**config.mk**
```make
export PLATFORM = asap7
export DESIGN_NAME = busca_instrucao_flat
export DESIGN_NICKNAME = d
export VERILOG_FILES = /design/src/rtl/busca_instrucao_pkg.sv /design/src/rtl/busca_instrucao_if.sv /design/src/rtl/busca_instrucao_watchdog.sv /design/src/rtl/busca_instrucao.sv /design/src/flat_wrapper.sv
export SDC_FILE = /design/constraint.sdc
export NUM_CORES = 1
export LEC_CHECK = 0
export ABC_AREA = 0
export BUFFER_PORTS_ARGS = -buffer_cell BUFx2_ASAP7_75t_R
export CAP_MARGIN = 20
export CORE_AREA = 2 2 14.8 11.2
export CORNER = TC
export DETAILED_ROUTE_END_ITERATION = 8
export DIE_AREA = 0 0 16.8 13.2
export PLACE_DENSITY = 0.55
export SLEW_MARGIN = 10
export SYNTH_ARGS = -nofsm -noshare
export SYNTH_HDL_FRONTEND = slang
export SYNTH_SLANG_ARGS = --single-unit
```
**constraint.sdc**
```tcl
# times in ps, capacitances in fF
create_clock -name clock -period 500 [get_ports clock]
set_input_delay 100 -clock clock [delete_from_list [all_inputs] [get_ports clock]]
set_output_delay 100 -clock clock [all_outputs]
set_load 1 [all_outputs]
```
**src/rtl/busca_instrucao_pkg.sv**
```systemverilog
// Shared definitions for the instruction-fetch slice: default widths, NOP word and FSM state encoding.
package busca_instrucao_pkg;

    localparam int ADDR_WIDTH_DEF     = 6;
    localparam int INSTR_WIDTH_DEF    = 32;
    localparam int TIMEOUT_CYCLES_DEF = 15;
    localparam logic [INSTR_WIDTH_DEF-1:0] NOP_WORD_DEF = '0;

    typedef enum logic [1:0] {
        IDLE  = 2'd0,
        WAIT  = 2'd1,
        VALID = 2'd2
    } estado_t;

endpackage

```
**src/rtl/busca_instrucao_if.sv**
```systemverilog
// Memory and decoder handshake bundle of the fetch unit (master = fetch unit side).
interface busca_instrucao_if #(
    parameter int ADDR_WIDTH  = 6,
    parameter int INSTR_WIDTH = 32
);
    logic                   mem_req;
    logic [ADDR_WIDTH-1:0]  mem_addr;
    logic                   mem_ready;
    logic [INSTR_WIDTH-1:0] mem_rdata;
    logic                   instr_valid;
    logic [INSTR_WIDTH-1:0] instr;
    logic [ADDR_WIDTH-1:0]  instr_addr;
    logic                   consume;

    modport master (
        output mem_req, mem_addr, instr_valid, instr, instr_addr,
        input  mem_ready, mem_rdata, consume
    );

    modport slave (
        input  mem_req, mem_addr, instr_valid, instr, instr_addr,
        output mem_ready, mem_rdata, consume
    );
endinterface

```
**src/rtl/busca_instrucao_watchdog.sv**
```systemverilog
// Fetch watchdog: counts WAIT cycles without mem_ready and raises a sticky error at the limit.
module watchdog_busca #(
    parameter int TIMEOUT_CYCLES = 15
) (
    input  logic clock,
    input  logic reset,
    input  logic limpa,
    input  logic conta,
    output logic expira,
    output logic fetch_err
);
    logic [3:0] cnt;

    // Expire on the cycle that would bring the count to the limit.
    assign expira = conta && (cnt == 4'(TIMEOUT_CYCLES - 1));

    always_ff @(posedge clock) begin
        if (reset) begin
            cnt       <= '0;
            fetch_err <= 1'b0;
        end else begin
            if (limpa || expira)
                cnt <= '0;
            else if (conta)
                cnt <= cnt + 4'd1;
            if (expira)
                fetch_err <= 1'b1;
        end
    end
endmodule

```
**src/rtl/busca_instrucao.sv**
```systemverilog
// Instruction-fetch unit: PC -> variable-latency memory -> decoder, with redirect discard.
// Optional fetch watchdog enabled by defining FETCH_TIMEOUT_EN.
module busca_instrucao
    import busca_instrucao_pkg::*;
#(
    parameter int ADDR_WIDTH     = ADDR_WIDTH_DEF,
    parameter int INSTR_WIDTH    = INSTR_WIDTH_DEF,
    parameter logic [INSTR_WIDTH-1:0] NOP_WORD = '0,
    parameter int TIMEOUT_CYCLES = TIMEOUT_CYCLES_DEF
) (
    input  logic                  clock,
    input  logic                  reset,
    input  logic [ADDR_WIDTH-1:0] cp,
    input  logic                  redirect,
    busca_instrucao_if.master     bus,
    output logic                  avanca_cp,
    output logic                  fetch_err
);
    estado_t                estado, estado_d;
    logic                   mem_req_q, mem_req_d;
    logic [ADDR_WIDTH-1:0]  mem_addr_q, mem_addr_d;
    logic                   valid_q, valid_d;
    logic [INSTR_WIDTH-1:0] instr_q, instr_d;
    logic [ADDR_WIDTH-1:0]  iaddr_q, iaddr_d;
    logic                   avanca_q, avanca_d;
    logic                   descarta_q, descarta_d;
    logic                   expira;

`ifdef FETCH_TIMEOUT_EN
    watchdog_busca #(.TIMEOUT_CYCLES(TIMEOUT_CYCLES)) u_watchdog (
        .clock     (clock),
        .reset     (reset),
        .limpa     (estado == IDLE),
        .conta     ((estado == WAIT) && !bus.mem_ready),
        .expira    (expira),
        .fetch_err (fetch_err)
    );
`else
    assign expira    = 1'b0;
    assign fetch_err = 1'b0;
`endif

    always_ff @(posedge clock) begin
        if (reset) begin
            estado     <= IDLE;
            mem_req_q  <= 1'b0;
            mem_addr_q <= '0;
            valid_q    <= 1'b0;
            instr_q    <= NOP_WORD;
            iaddr_q    <= '0;
            avanca_q   <= 1'b0;
            descarta_q <= 1'b0;
        end else begin
            estado     <= estado_d;
            mem_req_q  <= mem_req_d;
            mem_addr_q <= mem_addr_d;
            valid_q    <= valid_d;
            instr_q    <= instr_d;
            iaddr_q    <= iaddr_d;
            avanca_q   <= avanca_d;
            descarta_q <= descarta_d;
        end
    end

    always_comb begin
        estado_d = estado;
        case (estado)
            IDLE:  estado_d = WAIT;
            WAIT: begin
                if (bus.mem_ready)
                    estado_d = (descarta_q || redirect) ? IDLE : VALID;
                else if (expira)
                    estado_d = IDLE;
            end
            VALID: if (redirect || bus.consume) estado_d = IDLE;
            default: estado_d = IDLE;
        endcase
    end

    always_comb begin
        mem_req_d  = mem_req_q;
        mem_addr_d = mem_addr_q;
        valid_d    = valid_q;
        instr_d    = instr_q;
        iaddr_d    = iaddr_q;
        avanca_d   = 1'b0;
        descarta_d = descarta_q;
        case (estado)
            IDLE: begin
                mem_req_d  = 1'b1;
                mem_addr_d = cp;
                descarta_d = 1'b0;
            end
            WAIT: begin
                // A redirect seen at any point of the transaction poisons its data.
                if (bus.mem_ready) begin
                    mem_req_d  = 1'b0;
                    descarta_d = 1'b0;
                    if (!(descarta_q || redirect)) begin
                        valid_d = 1'b1;
                        instr_d = bus.mem_rdata;
                        iaddr_d = mem_addr_q;
                    end
                end else if (expira) begin
                    mem_req_d  = 1'b0;
                    descarta_d = 1'b0;
                end else if (redirect) begin
                    descarta_d = 1'b1;
                end
            end
            VALID: begin
                if (redirect || bus.consume) begin
                    valid_d  = 1'b0;
                    instr_d  = NOP_WORD;
                    avanca_d = bus.consume && !redirect;
                end
            end
            default: begin
                mem_req_d = 1'b0;
                valid_d   = 1'b0;
                instr_d   = NOP_WORD;
            end
        endcase
    end

    assign bus.mem_req     = mem_req_q;
    assign bus.mem_addr    = mem_addr_q;
    assign bus.instr_valid = valid_q;
    assign bus.instr       = instr_q;
    assign bus.instr_addr  = iaddr_q;
    assign avanca_cp       = avanca_q;
endmodule

```
**src/flat_wrapper.sv**
```systemverilog
// flat-port wrapper written by rule: the top's interface ports become plain ports
module busca_instrucao_flat import busca_instrucao_pkg::*;
#(
    parameter int ADDR_WIDTH     = ADDR_WIDTH_DEF,
    parameter int INSTR_WIDTH    = INSTR_WIDTH_DEF,
    parameter logic [INSTR_WIDTH-1:0] NOP_WORD = '0,
    parameter int TIMEOUT_CYCLES = TIMEOUT_CYCLES_DEF
)
  (clock, reset, cp, redirect, avanca_cp, fetch_err, bus_mem_req, bus_mem_addr, bus_instr_valid, bus_instr, bus_instr_addr, bus_mem_ready, bus_mem_rdata, bus_consume);
  busca_instrucao_if #(.ADDR_WIDTH(ADDR_WIDTH), .INSTR_WIDTH(INSTR_WIDTH)) bus_i ();
  input  logic clock;
  input  logic reset;
  input  logic [ADDR_WIDTH-1:0] cp;
  input  logic redirect;
  output logic avanca_cp;
  output logic fetch_err;
  output wire logic [$bits(bus_i.mem_req)-1:0] bus_mem_req;
  output wire logic [$bits(bus_i.mem_addr)-1:0] bus_mem_addr;
  output wire logic [$bits(bus_i.instr_valid)-1:0] bus_instr_valid;
  output wire logic [$bits(bus_i.instr)-1:0] bus_instr;
  output wire logic [$bits(bus_i.instr_addr)-1:0] bus_instr_addr;
  input wire logic [$bits(bus_i.mem_ready)-1:0] bus_mem_ready;
  input wire logic [$bits(bus_i.mem_rdata)-1:0] bus_mem_rdata;
  input wire logic [$bits(bus_i.consume)-1:0] bus_consume;
  assign bus_mem_req = bus_i.mem_req;
  assign bus_mem_addr = bus_i.mem_addr;
  assign bus_instr_valid = bus_i.instr_valid;
  assign bus_instr = bus_i.instr;
  assign bus_instr_addr = bus_i.instr_addr;
  assign bus_i.mem_ready = bus_mem_ready;
  assign bus_i.mem_rdata = bus_mem_rdata;
  assign bus_i.consume = bus_consume;
  busca_instrucao #(.ADDR_WIDTH(ADDR_WIDTH), .INSTR_WIDTH(INSTR_WIDTH), .NOP_WORD(NOP_WORD), .TIMEOUT_CYCLES(TIMEOUT_CYCLES)) u_core (.clock(clock), .reset(reset), .cp(cp), .redirect(redirect), .bus(bus_i), .avanca_cp(avanca_cp), .fetch_err(fetch_err));
endmodule
```
After elaboration in Yosys (flattened, before gate mapping)
Index checks and enable logic that the tools add are counted.
- equal/unequal tests: 6
- multiplexer cells: 17
- bitwise gates (word level): 4
- reduce and logical (&&, ||, !) cells: 12
- operators with widths (cell ; number):
    $mux W32 ; 3
    $pmux W32 S3 ; 1
    $mux W1 ; 6
    $mux W2 ; 3
    $pmux W1 S3 ; 2
    $pmux W2 S3 ; 1
    $reduce_and A2 Y1 ; 3
    $ne A2 B2 Y1 const B ; 2
    $not A1 Y1 ; 4
    $reduce_and A4 Y1 ; 1
    $ne A3 B3 Y1 const B ; 1
    $reduce_and A3 Y1 ; 1
    $reduce_or A3 Y1 ; 1
    $eq A2 B1 Y1 const B ; 1
    $eq A2 B2 Y1 const B ; 1
    $logic_not A2 Y1 ; 1
    $logic_or A1 B1 Y1 ; 2
    $ne A2 B1 Y1 const B ; 1
    $pmux W1 S2 ; 1
    $reduce_bool A2 Y1 ; 1
    $logic_and A1 B1 Y1 ; 1
    $logic_not A1 Y1 ; 1
- bits in registers: 50
- bits of input ports: 43
- output and inout port bits: 48
- logic and storage cells: 47

Longest topological paths before layout
Gate-level depths: netlist of the first run.
- depth in word-level cells: 4
- mapped depth: 6
- mapped depth without buffers: 4

Worst setup path after synthesis of the first run
No wires, ideal clock.
- kind: input to register
- from: input bus_mem_ready
- to: register u_core.instr_q[0] (netlist: u_core.bus.instr[0])
- setup time: 6.3 ps
- data arrival time: 244.4 ps
- required time: 493.7 ps
- path slack: 249.2 ps
- cell stages on the path: 5
- path buffers: 1
- cell sequence: INVx1 OR4x1 OA211x2 BUFx6f AO32x1
- cells in the longest elaborated chain, start to end: 2
- RTL lines (item ; RTL line ; RTL):
    start: declaration ; flat_wrapper.sv:22 ; input wire logic [$bits(bus_i.mem_ready)-1:0] bus_mem_ready;
    $ne A2 B2 Y1 (no line) ; n/a ;
    $reduce_and A4 Y1 (no line) ; n/a ;
    end signal: assignment ; busca_instrucao.sv:58 ; instr_q <= instr_d;
    end: declaration ; busca_instrucao.sv:23 ; logic [INSTR_WIDTH-1:0] instr_q, instr_d;
No other way between the ends.
A chain may end at the register's enable or synchronous reset.

Worst setup path after layout of the first run
- from: register u_core.estado[0]
- to: register u_core.instr_q[0] (netlist: u_core.bus.instr[0])
- cells in the longest elaborated chain, start to end: 3
- elaborated cells between the ends (all ways): 9
- classes of those cells: eq/ne (5); mux (1); bitwise (1); reduce/logical (2)
- RTL lines (item ; RTL line ; RTL):
    start: declaration ; busca_instrucao.sv:19 ; estado_t estado, estado_d;
    start signal: assignment ; busca_instrucao.sv:54 ; estado <= estado_d;
    $eq A2 B2 Y1 (tied with other cells) ; busca_instrucao.sv:88 ; case (estado)
    $ne A2 B1 Y1 (no line) (tied with other cells) ; n/a ;
    $reduce_and A4 Y1 (no line) ; n/a ;
Several ways; a longest one is shown, not always the timed one.

==> impl_metrics.csv, run 1 <==
group,metric,value,unit
status,status,"completed",
sta,setup_violations,0,
placement,place_congestion,0.507,
clock_network,root_buffer,"BUFx4",
synth,synth_area,26.7,µm²
critical_path,cpPeakStageDelay,96,ps
sta,fmax,3.39,GHz
synth,synth.avg_cell_area,0.136,µm²
drt,viasPerCell,5.95,
clock_network,post-cts-setup-buffers,0,
drt,remaining_drc_errors,0,
sta,fin_ws,205,ps
critical_path,r2r-start,"u_core.estado[0]$_SDFFE_PP0P_",
drt,wl_m3,278,µm
clock_network,cts_sinks,50,
drt,wl_m2,288,µm
synth,yosysSeqAreaShare,54.6,%
die,core_area,114,µm²
die,fp.dieH,13.2,µm
synth,postSynthCellCount,197,
synth,ys.warnings.count,1,
hold_path,min_to,"u_core.bus.instr_valid$_SDFFE_PP0P_",
clock_network,numCtsBuffers,5,
finish,seq_area,14.6,µm²
clock_network,post_cts_resized,0,
job,cap_violations,0,
hold_path,hold_depth,2,
sta,final.setup.tns,0,ps
clock_network,clkLatencyLatePin,57,ps
global_routing,grt_max_degree,34,
drt,dr_total_vias,2059,
global_routing,grt_pass1_wl,1.04,mm
finish,syn_to_final_growth,30.0,%
critical_path,critPathRequiredTime,546,ps
sta,maxSlewViolCount,0,
die,ioPinCount,91,
critical_path,crit_slowest_cell,"AND4x1",
drt,drtPass1Iterations,4,
hold_path,hp-start,"reset",
drt,antenna_left,0,
sta,finalCriticalPeriod,295,ps
clock_network,cts_tree,"built",
synth,syn_nets,240,
sta,clock_skew,2.85,ps
drt,wl_per_cell,2.02,µm
critical_path,crit_arrival,342,ps
global_routing,grtUsageTotal,3.76,%
sta,finalHoldViolCount,0,
die,num_rows,33,
drt,wl_m4,81,µm
global_routing,grt_pass1_vias,1910,
clock_network,cts.htree.levels,2,
finish,fillCellCount,561,
drt,dr.first_iter.drc_count,81,
placement,io_buffer_count,89,
die,start_util,23.5,%
finish,multi_input_area,8.37,µm²
critical_path,crit_fanout,24,
pwr,peakVddDrop,1350,µV
sta,min_period_over_period,59.1,%
pwr,leakagePower,30.5,nW
finish,diodes,0,
critical_path,critPathCaptureType,"register",
die,dieArea,222,µm²
synth,synth_seq_cells,50,
finish,drive_gt1_share,42.5,%
placement,dp_hpwl,537,µm
pwr,p_per_area,6510,nW/µm²
clock_network,hold_buffers,0,
critical_path,startpoint_type,"register",
global_routing,overflow,0,
hold_path,worstHoldPathType,"input port to register",
clock_network,clk_pin_slew,28,ps
finish,nets,322,
critical_path,worstRegToRegCells,4,
clock_network,clock_path_buffers,2,
die,die_w,16.8,µm
critical_path,rrSetupSlack,205,ps
critical_path,worstPathCellList,"INVx2, AND4x1, BUFx3, AO32x1",
sta,worst_pin_slew,162,ps
drt,wirelength,698,µm
critical_path,reg2reg_to,"u_core.bus.instr[0]$_SDFFE_PP0P_",
placement,place_ws,155,ps
critical_path,crit_type,"register to register",
sta,rsz0062_at_grt,"no",
synth,synth.distinct_cells,20,
sta,slew_headroom,49.5,%
-- cells in the final DEF, fill, tap and decap left out, drive strengths merged --
cell	netlist	final
OA211	13	13
AND4	1	1
BUF	15	98
OR4	2	2
AOI21	2	2
AND5	1	1
AO32	32	32
AND3	1	1
INV	53	53
DFFHQN	50	50
NOR2	1	1
OA21	3	3
AO21	10	10
TIELO	1	1
AND2	3	3
NAND2	9	9
-- routing by layer --
layer | GRT usage, % | share of wire, %
M2 | 8.09 | 41
M3 | 6.34 | 40
M4 | 2.28 | 12
M5 | 1.94 | 7.3
M6 | 0 | 0
M7 | 0 | 0
-- worst max path at each step --
stage | start | endpoint | depth (start not counted)
6_report | u_core.estado[0]$_SDFFE_PP0P_ | u_core.bus.instr[0]$_SDFFE_PP0P_ | 4
5_1_grt | u_core.estado[0]$_SDFFE_PP0P_ | u_core.bus.instr[30]$_SDFFE_PP0P_ | 4
4_1_cts | u_core.estado[0]$_SDFFE_PP0P_ | u_core.bus.instr[4]$_SDFFE_PP0P_ | 4
3_5_place_dp | reset | u_core.bus.instr[26]$_SDFFE_PP0P_ | 5
3_3_place_gp | reset | u_core.bus.instr[26]$_SDFFE_PP0P_ | 5
2_1_floorplan | bus_mem_ready | u_core.bus.instr[0]$_SDFFE_PP0P_ | 5
-- cell type report --
cell class	instances	share of cell area, %
Clock buffer	8	2.60
Sequential cell	50	42.0
Tie cell	1	0.126
Timing Repair Buffer	90	18.9
Multi-Input combinational cell	78	24.1
Tap cell	66	5.54
Inverter	53	6.72
-- cells by family (layout without fill, tap and decap cells) --
group                  count (synthesis)  in the layout  share of synthesized area [%]
AO/OA/AOI/OAI                         60             60                           24.9
buffers and inverters                 68            151                           14.0
flip-flops                            50             50                           54.6
other                                  1              1                          0.164
AND/OR/NAND/NOR                       18             18                           6.38
-- synth_stat cells, drive strengths merged --
cell type  count  area (µm²)
NOR2           1      0.0875
TIELO          1      0.0437
OA211         13        1.52
DFFHQN        50        14.6
AND3           1      0.0875
BUF           15        1.40
OR4            2       0.204
AND5           1       0.117
AO32          32        3.73
AOI21          2       0.233
AND4           1       0.102
OA21           3       0.306
AO21          10       0.875
INV           53        2.33
AND2           3       0.262
NAND2          9       0.846
-- registers in the layout (all words and copies together), names as in the netlist --
name and count:
u_core.avanca_cp 1, u_core.bus.instr 32, u_core.bus.instr_addr 6, u_core.bus.instr_valid 1, u_core.bus.mem_addr 6, u_core.bus.mem_req 1
u_core.descarta_q 1, u_core.estado 2
-- where the power goes --
part | internal, W | switching, W | leakage (nW)
clock | 0.0000322 | 0.0000367 | 1.11
combinational | 0.0000155 | 0.0000145 | 18.3
sequential | 0.000124 | 0.00000268 | 11.1
-- stage by stage --
step	std cells	utilization (%)	hold slack, ps	area [µm²]	power (W)
5_1_grt	346	30.6	48.4	34.7	0.000234
4_1_cts	346	30.6	49.8	34.7	0.000229
3_3_place_gp	338	29.8	62.9	33.8	0.000163
3_5_place_dp	338	29.8	63.5	33.8	0.000163
6_report	346	30.6	50.8	34.7	0.000226
2_1_floorplan	197	-	65.9	26.7	0.000152
-- critical path: cells and delay by family, from the launching register on --
family          cells  cell delay [ps]
compound gates      1               29
buf+inv             2               74
flops               1               82
simple gates        1               96
Note: power is estimated with default switching activity, not from simulation.
==> inputs of run 2 (changes only) <==
- ABC_AREA: 0 -> 1
- CORE_AREA: 2 2 14.8 11.2 -> 2 2 17.7 13.2
- DIE_AREA: 0 0 16.8 13.2 -> 0 0 19.7 15.2
- clock period: 500 -> 235 ps (I/O delays scaled with it)
==> run 2 against run 1 <==
Compared with the run above:
- first-iteration DRC count down 33%
- register-to-register slack worse by 200 ps
- maximum frequency up 30%
- sequential power up 110%
- die area up 35%
- count of clock-buffer cells in the layout unchanged
- critical path depth up 1
- cell area up 42%
- area after synthesis up 52%
- synthesized cell count up 59%
==> impl_metrics.csv, run 2 <==
group,metric,value,unit
sta,fmax,4.41,GHz
sta,clock_skew,2.83,ps
die,num_rows,40,
critical_path,worstPathCellList,"NOR2x2, NAND2x2, INVx5, OAI21x1, AOI21x1",
job,cap_violations,0,
critical_path,cpPeakStageDelay,75,ps
synth,postSynthCellCount,313,
synth,yosysTopAreaCellShare,36.0,%
critical_path,crit_slowest_cell,"DFFHQNx1",
drt,wl_m3,376,µm
synth,ys.flop_type,"DFFHQNx1",
drt,dr_total_vias,2884,
pwr,peakVddDrop,2910,µV
clock_network,clock_path_buffers,2,
finish,diodes,0,
sta,rsz0062_at_grt,"no",
drt,remaining_drc_errors,0,
finish,final_core_util,29.3,%
die,core_area,169,µm²
die,ioPinCount,91,
global_routing,grtUsageTotal,4.08,%
critical_path,critical_path_buf_inv_count,1,
finish,drive_gt1_share,32.8,%
die,dieArea,299,µm²
synth,synth_compound_area_share,24.1,%
sta,setup_violations,0,
finish,largest_reg_flops,32,
synth,synth_top_area_cell,"DFFHQNx1",
sta,slew_headroom,67.8,%
sta,min_period_over_period,96.5,%
synth,syn_nets,356,
finish,syn_to_final_growth,21.9,%
die,fp.dieH,15.2,µm
critical_path,crit_family,"flip-flops",
hold_path,hp-start,"bus_consume",
global_routing,grt_pass1_vias,2724,
critical_path,reg2reg_to,"u_core.bus.instr[6]$_SDFFE_PP0P_",
placement,dp_hpwl,781,µm
pwr,leakagePower,43.5,nW
synth,synthTopCellsByCount,"52 x INVx1, 50 x DFFHQNx1, 40 x OAI21x1",
finish,layout_commonest_cell,"BUFx2",
drt,wl_m4,141,µm
critical_path,worstRegToRegCells,5,
finish,final_cell_mix,"90 x BUFx2, 52 x INVx1, 50 x DFFHQNx1",
synth,synthAdderAreaFrac,0,%
status,status,"completed",
clock_network,clkLatencyLatePin,59,ps
pwr,p_per_area,10600,nW/µm²
drt,wirelength,1.02,mm
global_routing,grt_pass1_wl,1.52,mm
drt,wl_m2,442,µm
clock_network,post-cts-setup-buffers,0,
critical_path,crit_arrival,281,ps
clock_network,cts_tree,"built",
synth,synth_async_sr_flop_share,0,%
drt,drtPass1Iterations,3,
sta,finalHoldViolCount,0,
clock_network,cts.htree.levels,2,
sta,maxSlewViolCount,0,
global_routing,grt_max_degree,35,
synth,yosys.area_share.simple,27.0,%
synth,synth.avg_cell_area,0.130,µm²
finish,nets,441,
global_routing,overflow,0,
synth,synth_comb_area_leader,"simple AND/OR/NAND/NOR gates",
hold_path,min_to,"u_core.avanca_cp$_SDFF_PP0_",
synth,synth_xor_xnor_area_share,0,%
synth,yosys-top-cells-area,"DFFHQNx1 36%, NAND3x1 13%, OAI21x1 12%",
critical_path,critPathRequiredTime,289,ps
critical_path,crit_type,"register to register",
placement,io_buffer_count,89,
clock_network,cts_sinks,50,
drt,dr.first_iter.drc_count,54,
clock_network,clk_pin_slew,28,ps
synth,yosysSeqAreaShare,36.0,%
synth,ys.warnings.count,1,
hold_path,hold_depth,2,
critical_path,cp.depth,5,
drt,wl_per_cell,2.12,µm
critical_path,critPathCaptureType,"register",
synth,synth_area,40.5,µm²
critical_path,rrSetupSlack,8,ps
sta,final.setup.tns,0,ps
synth,synth.distinct_cells,21,
die,die_w,19.7,µm
sta,worst_pin_slew,103,ps
clock_network,root_buffer,"BUFx4",
hold_path,worstHoldPathType,"input port to register",
synth,yosysMostFrequentCell,"INVx1",
sta,finalCriticalPeriod,227,ps
drt,antenna_left,0,
drt,viasPerCell,6.02,
critical_path,r2r-start,"u_core.estado[1]$_SDFFE_PP0P_",
critical_path,startpoint_type,"register",
synth,synth_seq_cells,50,
critical_path,crit_fanout,33,
die,start_util,24.1,%
placement,place_congestion,0.522,
clock_network,numCtsBuffers,5,
## run 2: cell count changes after synthesis, moves of 4 or more
cell	delta
BUFx2	+5
OAI21x1	+40
AOI21x1	+33
AO21x1	-9
AO32x1	-32
NOR2x1	+10
AND3x1	+33
BUFx6f	-4
NAND3x1	+32
BUFx3	+5
OA211x2	-5
## run 2: cell families (layout without fill, tap and decap cells)
logic type             count (synthesis)  after routing
flip-flops                            50             50
AND/OR/NAND/NOR                       97             97
AO/OA/AOI/OAI                         84             84
other                                  1              1
buffers and inverters                 81            167
## run 2: area by class of cell
type,count,area (µm²)
fillers,805,119
multi-input cells,181,20.7
flip-flops and latches,50,14.6
repair buffers,105,8.38
inverters,54,2.45
well taps,80,2.33
clock buffers,8,0.904
tie cells,1,0.0437
## run 2: metrics by stage
stage | cell area (µm²) | setup WS (ps) | instances | hold slack (ps) | power, W
2_1_floorplan | 40.5 | 4.67 | 313 | 50.6 | 0.000354
4_1_cts | 49.4 | 11.3 | 479 | 2.52 | 0.000533
5_1_grt | 49.4 | 3.06 | 479 | 1.77 | 0.000546
6_report | 49.4 | 8.15 | 479 | 4.99 | 0.000526
3_3_place_gp | 48.5 | 9.50 | 471 | 62.8 | 0.000386
3_5_place_dp | 48.5 | 7.53 | 471 | 63.4 | 0.000387
## run 2: per-layer routing
layer	global-route usage, %	vias to the layer above	part of all wire, %
M4	3.04	56	14
M3	6.31	164	37
M6	0	0	0
M7	0	-	0
M2	9.43	1479	44
M5	1.51	0	5.4
M1	-	1185	-
## run 2: where the power goes
part / internal [W] / total [W] / leakage [nW] / switching [W]
Combinational: 0.0000459 / 0.000106 / 31.3 / 0.0000603
Sequential: 0.000263 / 0.000268 / 11.1 / 0.00000483
Clock: 0.0000685 / 0.000151 / 1.11 / 0.0000828
## run 2: worst max-delay path by stage
| stage | startpoint | endpoint |
|---|---|---|
| detailed placement | redirect | u_core.bus.instr[14]$_SDFFE_PP0P_ |
| global placement | redirect | u_core.bus.instr[13]$_SDFFE_PP0P_ |
| floorplan | u_core.estado[0]$_SDFFE_PP0P_ | u_core.bus.instr[0]$_SDFFE_PP0P_ |
| global route | u_core.estado[1]$_SDFFE_PP0P_ | u_core.bus.instr[11]$_SDFFE_PP0P_ |
| CTS | u_core.estado[1]$_SDFFE_PP0P_ | u_core.bus.instr[12]$_SDFFE_PP0P_ |
| finish | u_core.estado[1]$_SDFFE_PP0P_ | u_core.bus.instr[6]$_SDFFE_PP0P_ |
## run 2: timing repair
| item | 4_1_cts | 5_1_grt |
|---|---|---|
| hold buffers | 0 | 0 |
| gates resized for setup | 0 | 1 |
| endpoints found under the setup margin | 0 | 22 |
## run 2: worst register-to-register path: cells and delay by family, from the launching register on
kind                   cells  stage delay, ps
DFF                        1              75
AOI/OAI and AO/OA          2              64
and+or+nand+nor            2              49
buffers and inverters      1              33
==> inputs of run 3 (changes only) <==
- BUFFER_PORTS_ARGS: -buffer_cell BUFx2_ASAP7_75t_R -> not set
- DONT_BUFFER_PORTS: not set -> 1
- PLACE_DENSITY: 0.55 -> 0.5
==> run 3 against run 2 <==
Compared with the run above:
- via count decreased by 8.4%
- combinational power down 17%
- critical path depth is the same
- total power decreased by 3.2%
- wire length is essentially flat
- highest routed layer unchanged
==> impl_metrics.csv, run 3 (synthesis results as in run 2) <==
group,metric,value,unit
critical_path,crit_arrival,265,ps
die,start_util,24.1,%
global_routing,grt_pass1_wl,1.50,mm
placement,dp_hpwl,773,µm
clock_network,clk_pin_slew,32,ps
clock_network,cts_sinks,50,
drt,remaining_drc_errors,0,
sta,finalHoldViolCount,0,
critical_path,cpMostUsedCell,"AOI21x1",
critical_path,startpoint_type,"register",
drt,dr_total_vias,2641,
clock_network,numCtsBuffers,5,
pwr,p_total,0.000509,W
sta,slew_headroom,24.2,%
die,core_area,169,µm²
pwr,leakagePower,35.7,nW
sta,final.setup.tns,0,ps
hold_path,worstHoldPathType,"input port to register",
drt,wirelength,1.02,mm
drt,wl_per_cell,2.54,µm
clock_network,post_cts_resized,0,
die,die_w,19.7,µm
critical_path,critPathCaptureType,"register",
die,num_rows,40,
critical_path,critical_path_buf_inv_count,2,
critical_path,crit_fanout,17,
finish,layout_commonest_cell,"INVx1",
sta,clock_skew,4.02,ps
pwr,p_per_area,11700,nW/µm²
drt,wl_m2,394,µm
critical_path,crit_slowest_cell,"DFFHQNx1",
clock_network,clock_path_buffers,2,
finish,diodes,0,
finish,fillCellCount,753,
placement,place_congestion,0.532,
critical_path,cpPeakStageDelay,76,ps
sta,min_period_over_period,94.2,%
critical_path,crit_type,"register to register",
global_routing,grt_pass1_vias,2500,
clock_network,cts_tree,"built",
sta,fmax,4.52,GHz
die,dieArea,299,µm²
clock_network,cts.htree.levels,2,
sta,setup_violations,0,
drt,viasPerCell,6.60,
critical_path,rrSetupSlack,14,ps
drt,drtPass1Iterations,3,
finish,largest_reg_flops,32,
sta,worst_pin_slew,243,ps
finish,nets,362,
clock_network,post-cts-setup-buffers,0,
sta,maxSlewViolCount,0,
die,ioPinCount,91,
finish,syn_to_final_growth,7.44,%
drt,wl_m3,403,µm
finish,drive_gt1_share,16.3,%
critical_path,crit_family,"flip-flops",
sta,rsz0062_at_grt,"no",
clock_network,root_buffer,"BUFx4",
global_routing,overflow,0,
die,fp.dieH,15.2,µm
drt,dr.first_iter.drc_count,71,
pwr,peakVddDrop,2340,µV
sta,fin_ws,13.6,ps
drt,antenna_left,0,
sta,finalCriticalPeriod,221,ps
clock_network,clkLatencyLatePin,60,ps
job,cap_violations,0,
drt,wl_m4,159,µm
global_routing,grt_max_degree,35,
status,status,"completed",
global_routing,grtUsageTotal,4.08,%
placement,place_ws,21.8,ps
placement,io_buffer_count,0,
critical_path,worstPathCellList,"INVx1, AOI21x1, BUFx6f, OAI21x1, AOI21x1",
critical_path,critPathRequiredTime,279,ps
finish,final_cell_mix,"52 x INVx1, 50 x DFFHQNx1, 40 x OAI21x1",
-- run 3: cell count changes in the layout (fill, tap and decap cells not counted) --
cell	delta
BUFx6f	-1
BUFx4f	-2
INVx6	+1
INVx3	+1
BUFx2	-80
BUFx3	+2
-- run 3: worst register-to-register path: cells and delay by family (launching register included) --
family	cells	stage delay (ps)
AO/OA/AOI/OAI	3	66
buffers and inverters	2	63
flip-flops	1	76
-- run 3: worst paths after layout --
check                                         from  cells past startpoint                           endpoint
setup / recovery     u_core.estado[1]$_SDFFE_PP0P_                      5  u_core.bus.instr[30]$_SDFFE_PP0P_
hold / removal                            redirect                      3        u_core.avanca_cp$_SDFF_PP0_
setup reg to reg     u_core.estado[1]$_SDFFE_PP0P_                      5  u_core.bus.instr[30]$_SDFFE_PP0P_
hold reg to reg   u_core.bus.instr[1]$_SDFFE_PP0P_                      3   u_core.bus.instr[1]$_SDFFE_PP0P_
-- run 3: layout make-up --
class / instances / area (µm²) / share of cell area (%)
Multi-Input combinational cell: 181 / 20.7 / 47.6
Tap cell: 80 / 2.33 / 5.35
Inverter: 54 / 2.45 / 5.62
Timing Repair Buffer: 26 / 2.54 / 5.82
Tie cell: 1 / 0.0437 / 0.100
Clock inverter: 2 / 0.190 / 0.435
Sequential cell: 50 / 14.6 / 33.5
Clock buffer: 6 / 0.714 / 1.64
-- run 3: metal layers --
layer	up-vias	global-route usage (%)	part of all wire (%)
M6	0	0	0
M2	1385	8.48	39
M4	50	3.36	16
M7	-	0	0
M5	0	1.48	5.9
M1	1027	-	-
M3	179	6.90	40
-- run 3: metrics by stage --
step	hold WS (ps)	cell area (µm²)	cells	utilization, %
floorplan	50.6	40.5	313	-
global placement	48.5	41.9	382	24.9
detailed placement	49.6	41.9	382	24.9
CTS	6.51	43.6	400	25.8
global route	7.26	43.6	400	25.8
finish	8.43	43.6	400	25.8
-- run 3: report_power, final --
group	total, W	switching (W)	internal (W)
logic	0.0000879	0.0000555	0.0000324
clock network	0.000153	0.0000914	0.0000616
registers	0.000268	0.00000484	0.000263
-- run 3: repair_timing --
action,CTS,global route
hold buffers,10,0
hold endpoints to repair,42,0
endpoints found under the setup margin,0,22
